<file path="src/rtl/wb2core.sv">
// Wishbone B4 pipelined slave that converts bus cycles into a req/gnt/rvalid core memory port.
// Tracks outstanding transfers and drains abandoned responses after an aborted Wishbone cycle.
module wb2core #(
  parameter int unsigned MaxOutstanding = 2,
  parameter int unsigned AddrWidth      = 32
) (
  input  logic                 clk,
  input  logic                 rst,
  input  logic                 wb_cyc,
  input  logic                 wb_stb,
  input  logic                 wb_we,
  input  logic [3:0]           wb_sel,
  input  logic [AddrWidth-1:0] wb_adr,
  input  logic [31:0]          wb_dat_i,
  output logic [31:0]          wb_dat_o,
  output logic                 wb_ack,
  output logic                 wb_err,
  output logic                 wb_stall,
  output logic                 core_req,
  input  logic                 core_gnt,
  input  logic                 core_rvalid,
  output logic                 core_we,
  output logic [3:0]           core_be,
  output logic [AddrWidth-1:0] core_addr,
  output logic [31:0]          core_wdata,
  input  logic [31:0]          core_rdata,
  input  logic                 core_err
);

  localparam logic [3:0] CntMax = 4'(MaxOutstanding);

  logic                 req_q, req_d;
  logic                 we_q, we_d;
  logic [3:0]           be_q, be_d;
  logic [AddrWidth-1:0] addr_q, addr_d;
  logic [31:0]          wdata_q, wdata_d;
  logic [3:0]           cnt_q, cnt_d;
  logic                 drain_q, drain_d;
  logic                 ack_q, ack_d;
  logic                 err_q, err_d;
  logic [31:0]          dat_q, dat_d;

  logic acc;
  logic rv;
  logic resp;

  always_comb begin
    wb_stall = (req_q & ~core_gnt) | (cnt_q == CntMax) | drain_q;
    acc      = wb_cyc & wb_stb & ~wb_stall;
    // A response with nothing outstanding is a protocol violation and is dropped.
    rv       = core_rvalid & (cnt_q != 4'd0);
    resp     = rv & ~drain_q & wb_cyc;

    req_d   = req_q;
    we_d    = we_q;
    be_d    = be_q;
    addr_d  = addr_q;
    wdata_d = wdata_q;
    if (acc) begin
      req_d   = 1'b1;
      we_d    = wb_we;
      be_d    = wb_sel;
      addr_d  = wb_adr & ~AddrWidth'(3);
      wdata_d = wb_dat_i;
    end else if (core_gnt) begin
      req_d = 1'b0;
    end

    cnt_d = cnt_q;
    if (acc && !rv) begin
      cnt_d = cnt_q + 4'd1;
    end else if (!acc && rv) begin
      cnt_d = cnt_q - 4'd1;
    end

    drain_d = drain_q;
    if (!wb_cyc && cnt_q != 4'd0) begin
      drain_d = 1'b1;
    end
    if (cnt_d == 4'd0) begin
      drain_d = 1'b0;
    end

    ack_d = resp & ~core_err;
    err_d = resp & core_err;
    dat_d = (resp && !core_err) ? core_rdata : 32'd0;
  end

  always_ff @(posedge clk) begin
    if (rst) begin
      req_q   <= 1'b0;
      we_q    <= 1'b0;
      be_q    <= 4'd0;
      addr_q  <= '0;
      wdata_q <= 32'd0;
      cnt_q   <= 4'd0;
      drain_q <= 1'b0;
      ack_q   <= 1'b0;
      err_q   <= 1'b0;
      dat_q   <= 32'd0;
    end else begin
      req_q   <= req_d;
      we_q    <= we_d;
      be_q    <= be_d;
      addr_q  <= addr_d;
      wdata_q <= wdata_d;
      cnt_q   <= cnt_d;
      drain_q <= drain_d;
      ack_q   <= ack_d;
      err_q   <= err_d;
      dat_q   <= dat_d;
    end
  end

  assign core_req   = req_q;
  assign core_we    = we_q;
  assign core_be    = be_q;
  assign core_addr  = addr_q;
  assign core_wdata = wdata_q;
  assign wb_ack     = ack_q;
  assign wb_err     = err_q;
  assign wb_dat_o   = dat_q;

  a_req_stable: assert property (@(posedge clk) disable iff (rst)
    (req_q && !core_gnt) |=> (req_q && $stable({we_q, be_q, addr_q, wdata_q})));

  a_cnt_max: assert property (@(posedge clk) disable iff (rst) cnt_q <= CntMax);

  a_no_resp_drain: assert property (@(posedge clk) disable iff (rst)
    drain_q |-> !(ack_q || err_q));

  a_one_resp: assert property (@(posedge clk) disable iff (rst) !(ack_q && err_q));

  a_rvalid_outstanding: assert property (@(posedge clk) disable iff (rst)
    core_rvalid |-> (cnt_q != 4'd0));

endmodule
</file>
<file path="config.mk">
export PLATFORM = asap7
export DESIGN_NAME = wb2core
export DESIGN_NICKNAME = d
export VERILOG_FILES = /design/src/rtl/wb2core.sv
export SDC_FILE = /design/constraint.sdc
export NUM_CORES = 1
export LEC_CHECK = 0
export ABC_AREA = 1
export BUFFER_PORTS_ARGS = -buffer_cell BUFx2_ASAP7_75t_R
export CAP_MARGIN = 20
export CORE_MARGIN = 1
export CORE_UTILIZATION = 52
export CORNER = BC
export CTS_CLUSTER_SIZE = 28
export DETAILED_ROUTE_END_ITERATION = 12
export PLACE_DENSITY = 0.86
export SKIP_LAST_GASP = 1
export SLEW_MARGIN = 20
export SYNTH_ARGS = -nofsm -noshare
export SYNTH_HDL_FRONTEND = slang
export SYNTH_SLANG_ARGS = --single-unit
</file>
<file path="constraint.sdc">
# times in ps, capacitances in fF
create_clock -name clk -period 300 [get_ports clk]
set_input_delay 30 -clock clk [delete_from_list [all_inputs] [get_ports clk]]
set_output_delay 30 -clock clk [all_outputs]
set_load 1 [all_outputs]
</file>
==> results.toml, run 1 <==
[logic_synthesis]
syn_area_per_cell_sq_um = 0.130
synthAdderAreaFrac_pct = 0
yosys_warnings = 1
ys_seq_elements = 107
synth_compound_area_share_pct = 25.6
synthArstFlopShare_pct = 0
synth_top_cell_by_area = "DFFHQNx1"
yosys-top-cells-area = "DFFHQNx1, OA21x2, INVx1"
synth_comb_area_leader = "compound AO/OA/AOI/OAI gates"
yosys.area.top_type_share_pct = 51.8
ys_types = 26
yosysSeqAreaShare_pct = 51.8
synthCells = 463
synthFlopType = "DFFHQNx1"
synth-simple-area-share_pct = 9.75
synth-xor-area-share_pct = 0.822
netlist_area_sq_um = 60.3

[layout]
drive_above_1_share_pct = 64.2
stdcell_area_sq_um = 82.4
fillers = 538
layout_common_cells = "BUFx2, OA21x2, INVx1"
antenna-diode-count = 0
layout_commonest_cell = "BUFx2"
syn2layout_area_growth_pct = 36.8
final_nets = 820
final_util_pct = 73.2

[floorplan]
io_pins = 213
dieHeight_um = 12.8
die_area_sq_um = 163
rows = 39
fp.dieW_um = 12.8
start_util_pct = 53.5
core_sq_um = 113

[worst_setup_path]
critPathKind = "reg2reg"
critPathCaptureType = "flip-flop"
critPathBufInv = 2
cp_slowest_stage_delay_ps = 54
worstPathCellList = "NAND2x2 > INVx2 > AOI21x1 > NAND2x2 > BUFx3 > OA21x2 > OA21x2"
required_ps = 341
critPathLaunchType = "flip-flop"
cp_top_family = "compound AO/OA/AOI/OAI gates"
slowest_stage = "DFFHQNx1"
crit_fanout = 38
critPathArrivalTime_ps = 260

[route]
drc = 0
via_count = 4814
route.antenna.remaining_nets = 0
wl_per_cell_um = 1.79
drtIter0Drc = 40
via_per_inst = 6.06
wl_um = 1430
dr.pass1.iters = 3

[placement]
place_hpwl_um = 1020
placed_area_sq_um = 76.4
port_buffers = 208
pre_cts_slack_ps = 88.5
gp_congestion = 0.567

[power_and_ir_drop]
total_power_uw = 1680
ir_drop_mv = 8.81
total_leakage_power_uw = 0.0511
p_per_area_mw_per_mm2 = 20400

[grt]
grt_pass1_wl_um = 2140
grt_pass1_vias = 4612
grt_max_degree = 42
grt-ovfl-total = 0
grt_usage_pct = 10.1

[status]
status = "finished clean"

[sta]
fin_tns_setup_ps = 0
fmax_ghz = 4.56
hold_viol = 0
skew_ps = 3.98
worstMarginPinSlew_ps = 83.9
min_period_over_period_pct = 73.0
setup_viol = 0
setup_slack_ps = 80.9
slew_violations = 0
fin_crit_ps = 219
rsz0062_at_grt = "false"
relSlewSlack_pct = 73.8

[cts]
cts_max_level = 3
ctsHoldBuffers = 35
postCtsSetupBuffers = 0
path_clk_slew_ps = 24
cts_resized = 0
cts_buffers = 9
cts-root-buf = "BUFx4"
worstSkewPairLatency_ps = 50
cts_tree = "built"
cts_max_path_buffers = 2
cts_sinks = 107

[run]
drv_cap = 0

[worst_hold_path]
holdCritPathClass = "in2reg"
report_power, final:
group / internal, uW / total (uW) / leakage (uW) / switching (uW)
logic: 277 / 553 / 0.0313 / 276
clock network: 222 / 409 / 0.00233 / 187
registers: 682 / 717 / 0.0175 / 34.8
worst register-to-register path: cells and delay by family, from the launching register on:
kind	cells	stage delay [ps]
AOI/OAI and AO/OA	3	87
buffers and inverters	2	43
DFF	1	54
and+or+nand+nor	2	28
synthesized netlist by cell type, types with 3 or more instances:
library cell    n
AND2x2         36
NOR2x1         10
BUFx3           6
NAND2x2         3
NAND2x1         6
DFFHQNx1      107
INVx1         113
AOI21x1         4
OAI21x1         5
BUFx2          19
AO21x1          3
OA21x2        135
per-layer routing:
layer	global-route usage [%]	wire, um
M7	0	0
M6	0	0
M5	4.97	102
M4	5.13	186
M3	18.6	641
M2	21.2	495
layout make-up:
type,instances,area [sq um],area share [%]
inverter,116,5.16,6.26
tap,78,2.27,2.76
multi-input combinational,213,21.8,26.5
timing repair buffer,263,19.3,23.4
tie,2,0.0875,0.106
clock buffer,14,2.42,2.94
clock inverter,2,0.190,0.230
sequential,107,31.2,37.8
worst paths after layout:
kind	start	endpoint	slack [ps]	cells past startpoint
max	cnt_q[3]	core_addr[11]	81	7
min	core_rdata[8]	wb_dat_o[8]	2	3
max reg2reg	cnt_q[3]	core_addr[11]	81	7
min reg2reg	core_wdata[9]	core_wdata[9]	47	2
cell families (layout without fill, tap and decap cells):
family | count (synthesis) | in the layout
flops | 107 | 107
xor+xnor | 3 | 3
other cells | 1 | 2
simple gates | 61 | 61
buf+inv | 142 | 395
compound gates | 149 | 149
state kept, by name, summed over array words and instances (netlist names):
name,count
core_addr,30
core_req,1
core_be,4
wb_err,1
core_wdata,32
wb_ack,1
cnt_q,4
core_we,1
wb_dat_o,32
drain_q,1
stage by stage:
stage / cells / hold WS, ps
after floorplan: 464 / 32.2
after global placement: 732 / 43.7
after detailed placement: 732 / 43.8
after CTS: 783 / 0.102
after global routing: 795 / -1.01
final: 795 / 2.19
(Power assumes the default switching activity.)
==> run 2, diff against run 1 <==
CORE_UTILIZATION = 48   (was 52)
PLACE_DENSITY = 0.81   (was 0.86)
clock period = 210 ps   (was 300 ps; I/O delays follow)
==> results.toml, run 2 (synthesis results as in run 1) <==
[cts]
cts_sinks = 107
cts_tree = "built"
cts_max_level = 3
cts_max_path_buffers = 2
cts-root-buf = "BUFx4"
path_clk_slew_ps = 23
cts_buffers = 9
worstSkewPairLatency_ps = 49

[sta]
rsz0062_at_grt = "false"
setup_viol = 0
fin_crit_ps = 200
slew_violations = 0
fin_tns_setup_ps = 0
setup_slack_ps = 9.61
hold_viol = 0
fmax_ghz = 4.99
relSlewSlack_pct = 68.9
worstMarginPinSlew_ps = 99.6
min_period_over_period_pct = 95.4
skew_ps = 3.45

[route]
wl_m3_um = 741
wl_per_cell_um = 1.78
via_count = 5318
via_per_inst = 5.92
wl_m2_um = 561
route.antenna.remaining_nets = 0
wl_m4_um = 203
wl_um = 1600
drc = 0
dr.pass1.iters = 2
drtIter0Drc = 99

[power_and_ir_drop]
total_leakage_power_uw = 0.0560
ir_drop_mv = 19.4
p_per_area_mw_per_mm2 = 26800

[layout]
fin_cells = 899
antenna-diode-count = 0
layout_commonest_cell = "BUFx2"
drive_above_1_share_pct = 68.8
syn2layout_area_growth_pct = 48.9
final_util_pct = 72.5
layout_common_cells = "BUFx2, OA21x2, INVx1"
final_nets = 920

[placement]
port_buffers = 208
dp.cells = 740
gp_congestion = 0.562
pre_cts_slack_ps = 10.9
place_hpwl_um = 1020

[floorplan]
rows = 41
fp.dieW_um = 13.2
core_sq_um = 124
io_pins = 213
die_area_sq_um = 174
dieHeight_um = 13.2
start_util_pct = 48.7

[worst_hold_path]
whs_endpoint = "core_req"
holdCritPathClass = "in2reg"
whs_path_depth = 4
worstHoldStart = "core_gnt"

[grt]
grt_usage_pct = 11.2
grt-ovfl-total = 0
grt_max_degree = 56
grt_pass1_wl_um = 2520
grt_pass1_vias = 5240

[worst_setup_path]
critPathCaptureType = "flip-flop"
reg2reg_depth = 9
critPathLaunchType = "flip-flop"
rrSetupSlack_ps = 10
crit_fanout = 5
worstReg2RegStart = "cnt_q[0]"
critPathArrivalTime_ps = 242
required_ps = 251
reg2reg_to = "drain_q"
critPathKind = "reg2reg"

[run]
drv_cap = 0

[status]
status = "finished clean"
run 2: cell types whose count changed in the layout (fill, tap and decap cells not counted), moves of 2 or more:
cell / delta
BUFx24: -2
INVx5: +3
BUFx3: +3
BUFx2: +92
BUFx6f: +5
run 2: worst max-delay path, cell delays in order (launching register included):
cell,delay [ps]
DFFHQNx1,47
BUFx3,18
NAND2x1,12
OAI21x1,23
BUFx3,22
NAND3x2,14
NAND2x2,14
XOR2x1,18
NOR2x1,13
AOI21x1,9
run 2: area by class of cell:
| class | count | area, sq um |
|---|---|---|
| fill | 505 | 34.0 |
| sequential | 107 | 31.2 |
| timing repair buffer | 363 | 27.0 |
| multi-input combinational | 213 | 21.8 |
| inverter | 116 | 5.18 |
| tap | 82 | 2.39 |
| clock buffer | 13 | 1.78 |
| clock inverter | 3 | 0.306 |
| tie | 2 | 0.0875 |
run 2: worst max-delay path by stage:
stage          cells past startpoint        to  slack (ps)  startpoint
2_1_floorplan                      9   drain_q          17    cnt_q[3]
3_3_place_gp                      10   drain_q          14    cnt_q[0]
3_5_place_dp                      10   drain_q          11    cnt_q[0]
4_1_cts                            6  wb_stall         0.7    cnt_q[2]
5_1_grt                            9   drain_q           2    cnt_q[0]
6_report                           9   drain_q          10    cnt_q[0]
run 2: through the flow:
stage                     hold slack (ps)  area (sq um)  total power [uW]
after detailed placement             34.8          77.2              1850
after global placement               34.8          77.2              1840
final                                3.33          89.8              2400
after floorplan                      23.2          60.3              1620
after CTS                            1.90          89.5              2380
after global routing                0.689          89.8              2470
run 2: report_power, final:
part           switching (uW)  internal, uW
clock network             262           228
logic                     428           465
registers                47.3           975
run 2: layer usage:
metal / vias up / track usage, %
M7: - / 0
M6: 0 / 0
M5: 2 / 5.04
M4: 106 / 5.47
M3: 405 / 21.6
M2: 2701 / 23.0
M1: 2104 / -
run 2: repair_timing:
item,in CTS,in global routing
hold buffers,139,0
pin swaps,0,2
endpoints found under the hold margin,102,0
setup buffers,1,3
gates resized for setup,0,2
endpoints found under the setup margin,1,2
==> run 3, diff against run 2 <==
PLACE_DENSITY = 0.9   (was 0.81)
==> results.toml, run 3 (synthesis results as in run 1) <==
[route]
dr.pass1.iters = 4
wl_per_cell_um = 1.85
via_count = 5299
wl_m4_um = 204
route.antenna.remaining_nets = 0
wl_m3_um = 808
drtIter0Drc = 72
drc = 0
wl_um = 1660
via_per_inst = 5.91
wl_m2_um = 570

[grt]
grt_max_degree = 50
grt_pass1_vias = 5402
grt-ovfl-total = 0
grt_usage_pct = 11.8
grt_pass1_wl_um = 2660

[sta]
setup_viol = 0
fin_tns_setup_ps = 0
slew_violations = 0
setup_slack_ps = 6.40
fin_crit_ps = 204
hold_viol = 0
skew_ps = 5.07
worstMarginPinSlew_ps = 109
rsz0062_at_grt = "false"
relSlewSlack_pct = 66.0
min_period_over_period_pct = 97.0
fmax_ghz = 4.91

[cts]
cts_max_level = 3
path_clk_slew_ps = 26
cts-root-buf = "BUFx4"
worstSkewPairLatency_ps = 51
cts_tree = "built"
cts_sinks = 107
cts_buffers = 9
cts_max_path_buffers = 2

[status]
status = "finished clean"

[worst_setup_path]
worstPathCellList = "OAI21x1 > AOI21x1 > BUFx3 > NAND2x2 > BUFx3 > OA21x2 > OA21x2"
critPathBufInv = 2
cp_top_family = "compound AO/OA/AOI/OAI gates"
rrSetupSlack_ps = 6
critPathKind = "reg2reg"
required_ps = 251
critPathArrivalTime_ps = 245
critPathLaunchType = "flip-flop"
critPathCaptureType = "flip-flop"
cp_slowest_stage_delay_ps = 49
crit_fanout = 30
slowest_stage = "DFFHQNx1"

[floorplan]
io_pins = 213
dieHeight_um = 13.2
fp.dieW_um = 13.2
start_util_pct = 48.7
core_sq_um = 124
die_area_sq_um = 174
rows = 41

[placement]
port_buffers = 208
place_hpwl_um = 1040
pre_cts_slack_ps = 7.90
gp_congestion = 0.564

[layout]
syn2layout_area_growth_pct = 49.0
layout_commonest_cell = "BUFx2"
fillers = 455
final_nets = 918
drive_above_1_share_pct = 68.6
antenna-diode-count = 0
layout_common_cells = "BUFx2, OA21x2, INVx1"

[power_and_ir_drop]
ir_drop_mv = 17.3
p_per_area_mw_per_mm2 = 26600
total_leakage_power_uw = 0.0555

[worst_hold_path]
holdCritPathClass = "in2reg"

[run]
drv_cap = 0
[run 3: cell types whose count changed in the layout (fill, tap and decap cells not counted)]
cell and delta:
INVx3 +3, INVx5 -3, BUFx6f -2, BUFx3 -1
BUFx4f -1, CKINVDCx5p33 +1, CKINVDCx6p67 +1, INVx1 +1
INVx2 -1
[run 3: stage by stage]
| step | cells | power (uW) | hold slack (ps) | utilization, % | area [sq um] |
|---|---|---|---|---|---|
| floorplan | 464 | 1620 | 23.2 | - | 60.3 |
| global placement | 738 | 1830 | 34.8 | 62.1 | 76.9 |
| detailed placement | 738 | 1840 | 34.8 | 62.1 | 76.9 |
| CTS | 895 | 2390 | 0.143 | 72.5 | 89.7 |
| global route | 897 | 2460 | 0.424 | 72.6 | 89.8 |
| finish | 897 | 2390 | 2.52 | 72.6 | 89.8 |
[run 3: timing repair]
item | 4_1_cts | 5_1_grt
setup endpoints to repair | 1 | 0
resized for setup | 1 | 0
hold endpoints to repair | 102 | 2
setup buffers | 3 | 0
hold buffers | 138 | 2
[run 3: path summary, 6_finish.rpt]
path | cells past startpoint | from | to
setup / recovery | 7 | core_req | core_wdata[30]
setup reg to reg | 7 | core_req | core_wdata[30]
hold reg to reg | 2 | core_addr[8] | core_addr[8]
hold / removal | 4 | core_gnt | core_req
[run 3: worst reg2reg max path: stages (launching register included)]
cell and delay [ps]:
DFFHQNx1 49, OAI21x1 20, AOI21x1 12, BUFx3 19, NAND2x2 10, BUFx3 30
OA21x2 40, OA21x2 16
[run 3: final cells by class]
cell class	instances	area [sq um]	share of cell area [%]
clock inverter	5	0.889	0.990
clock buffer	11	1.59	1.77
inverter	116	5.16	5.75
tie	2	0.0875	0.0974
sequential	107	31.2	34.8
timing repair buffer	361	26.7	29.7
multi-input combinational	213	21.8	24.3
tap	82	2.39	2.66
[run 3: per-layer routing]
layer | vias up | GRT usage [%] | share of wire (%)
M5 | 0 | 4.12 | 4.7
M3 | 421 | 24.0 | 49
M1 | 2100 | - | -
M2 | 2684 | 24.2 | 34
M7 | - | 0 | 0
M6 | 0 | 0 | 0
M4 | 94 | 5.54 | 12
[run 3: where the power goes]
| part | internal, uW | switching (uW) | total (uW) |
|---|---|---|---|
| Sequential | 975 | 47.8 | 1020 |
| Clock | 217 | 276 | 493 |
| Combinational | 454 | 424 | 878 |
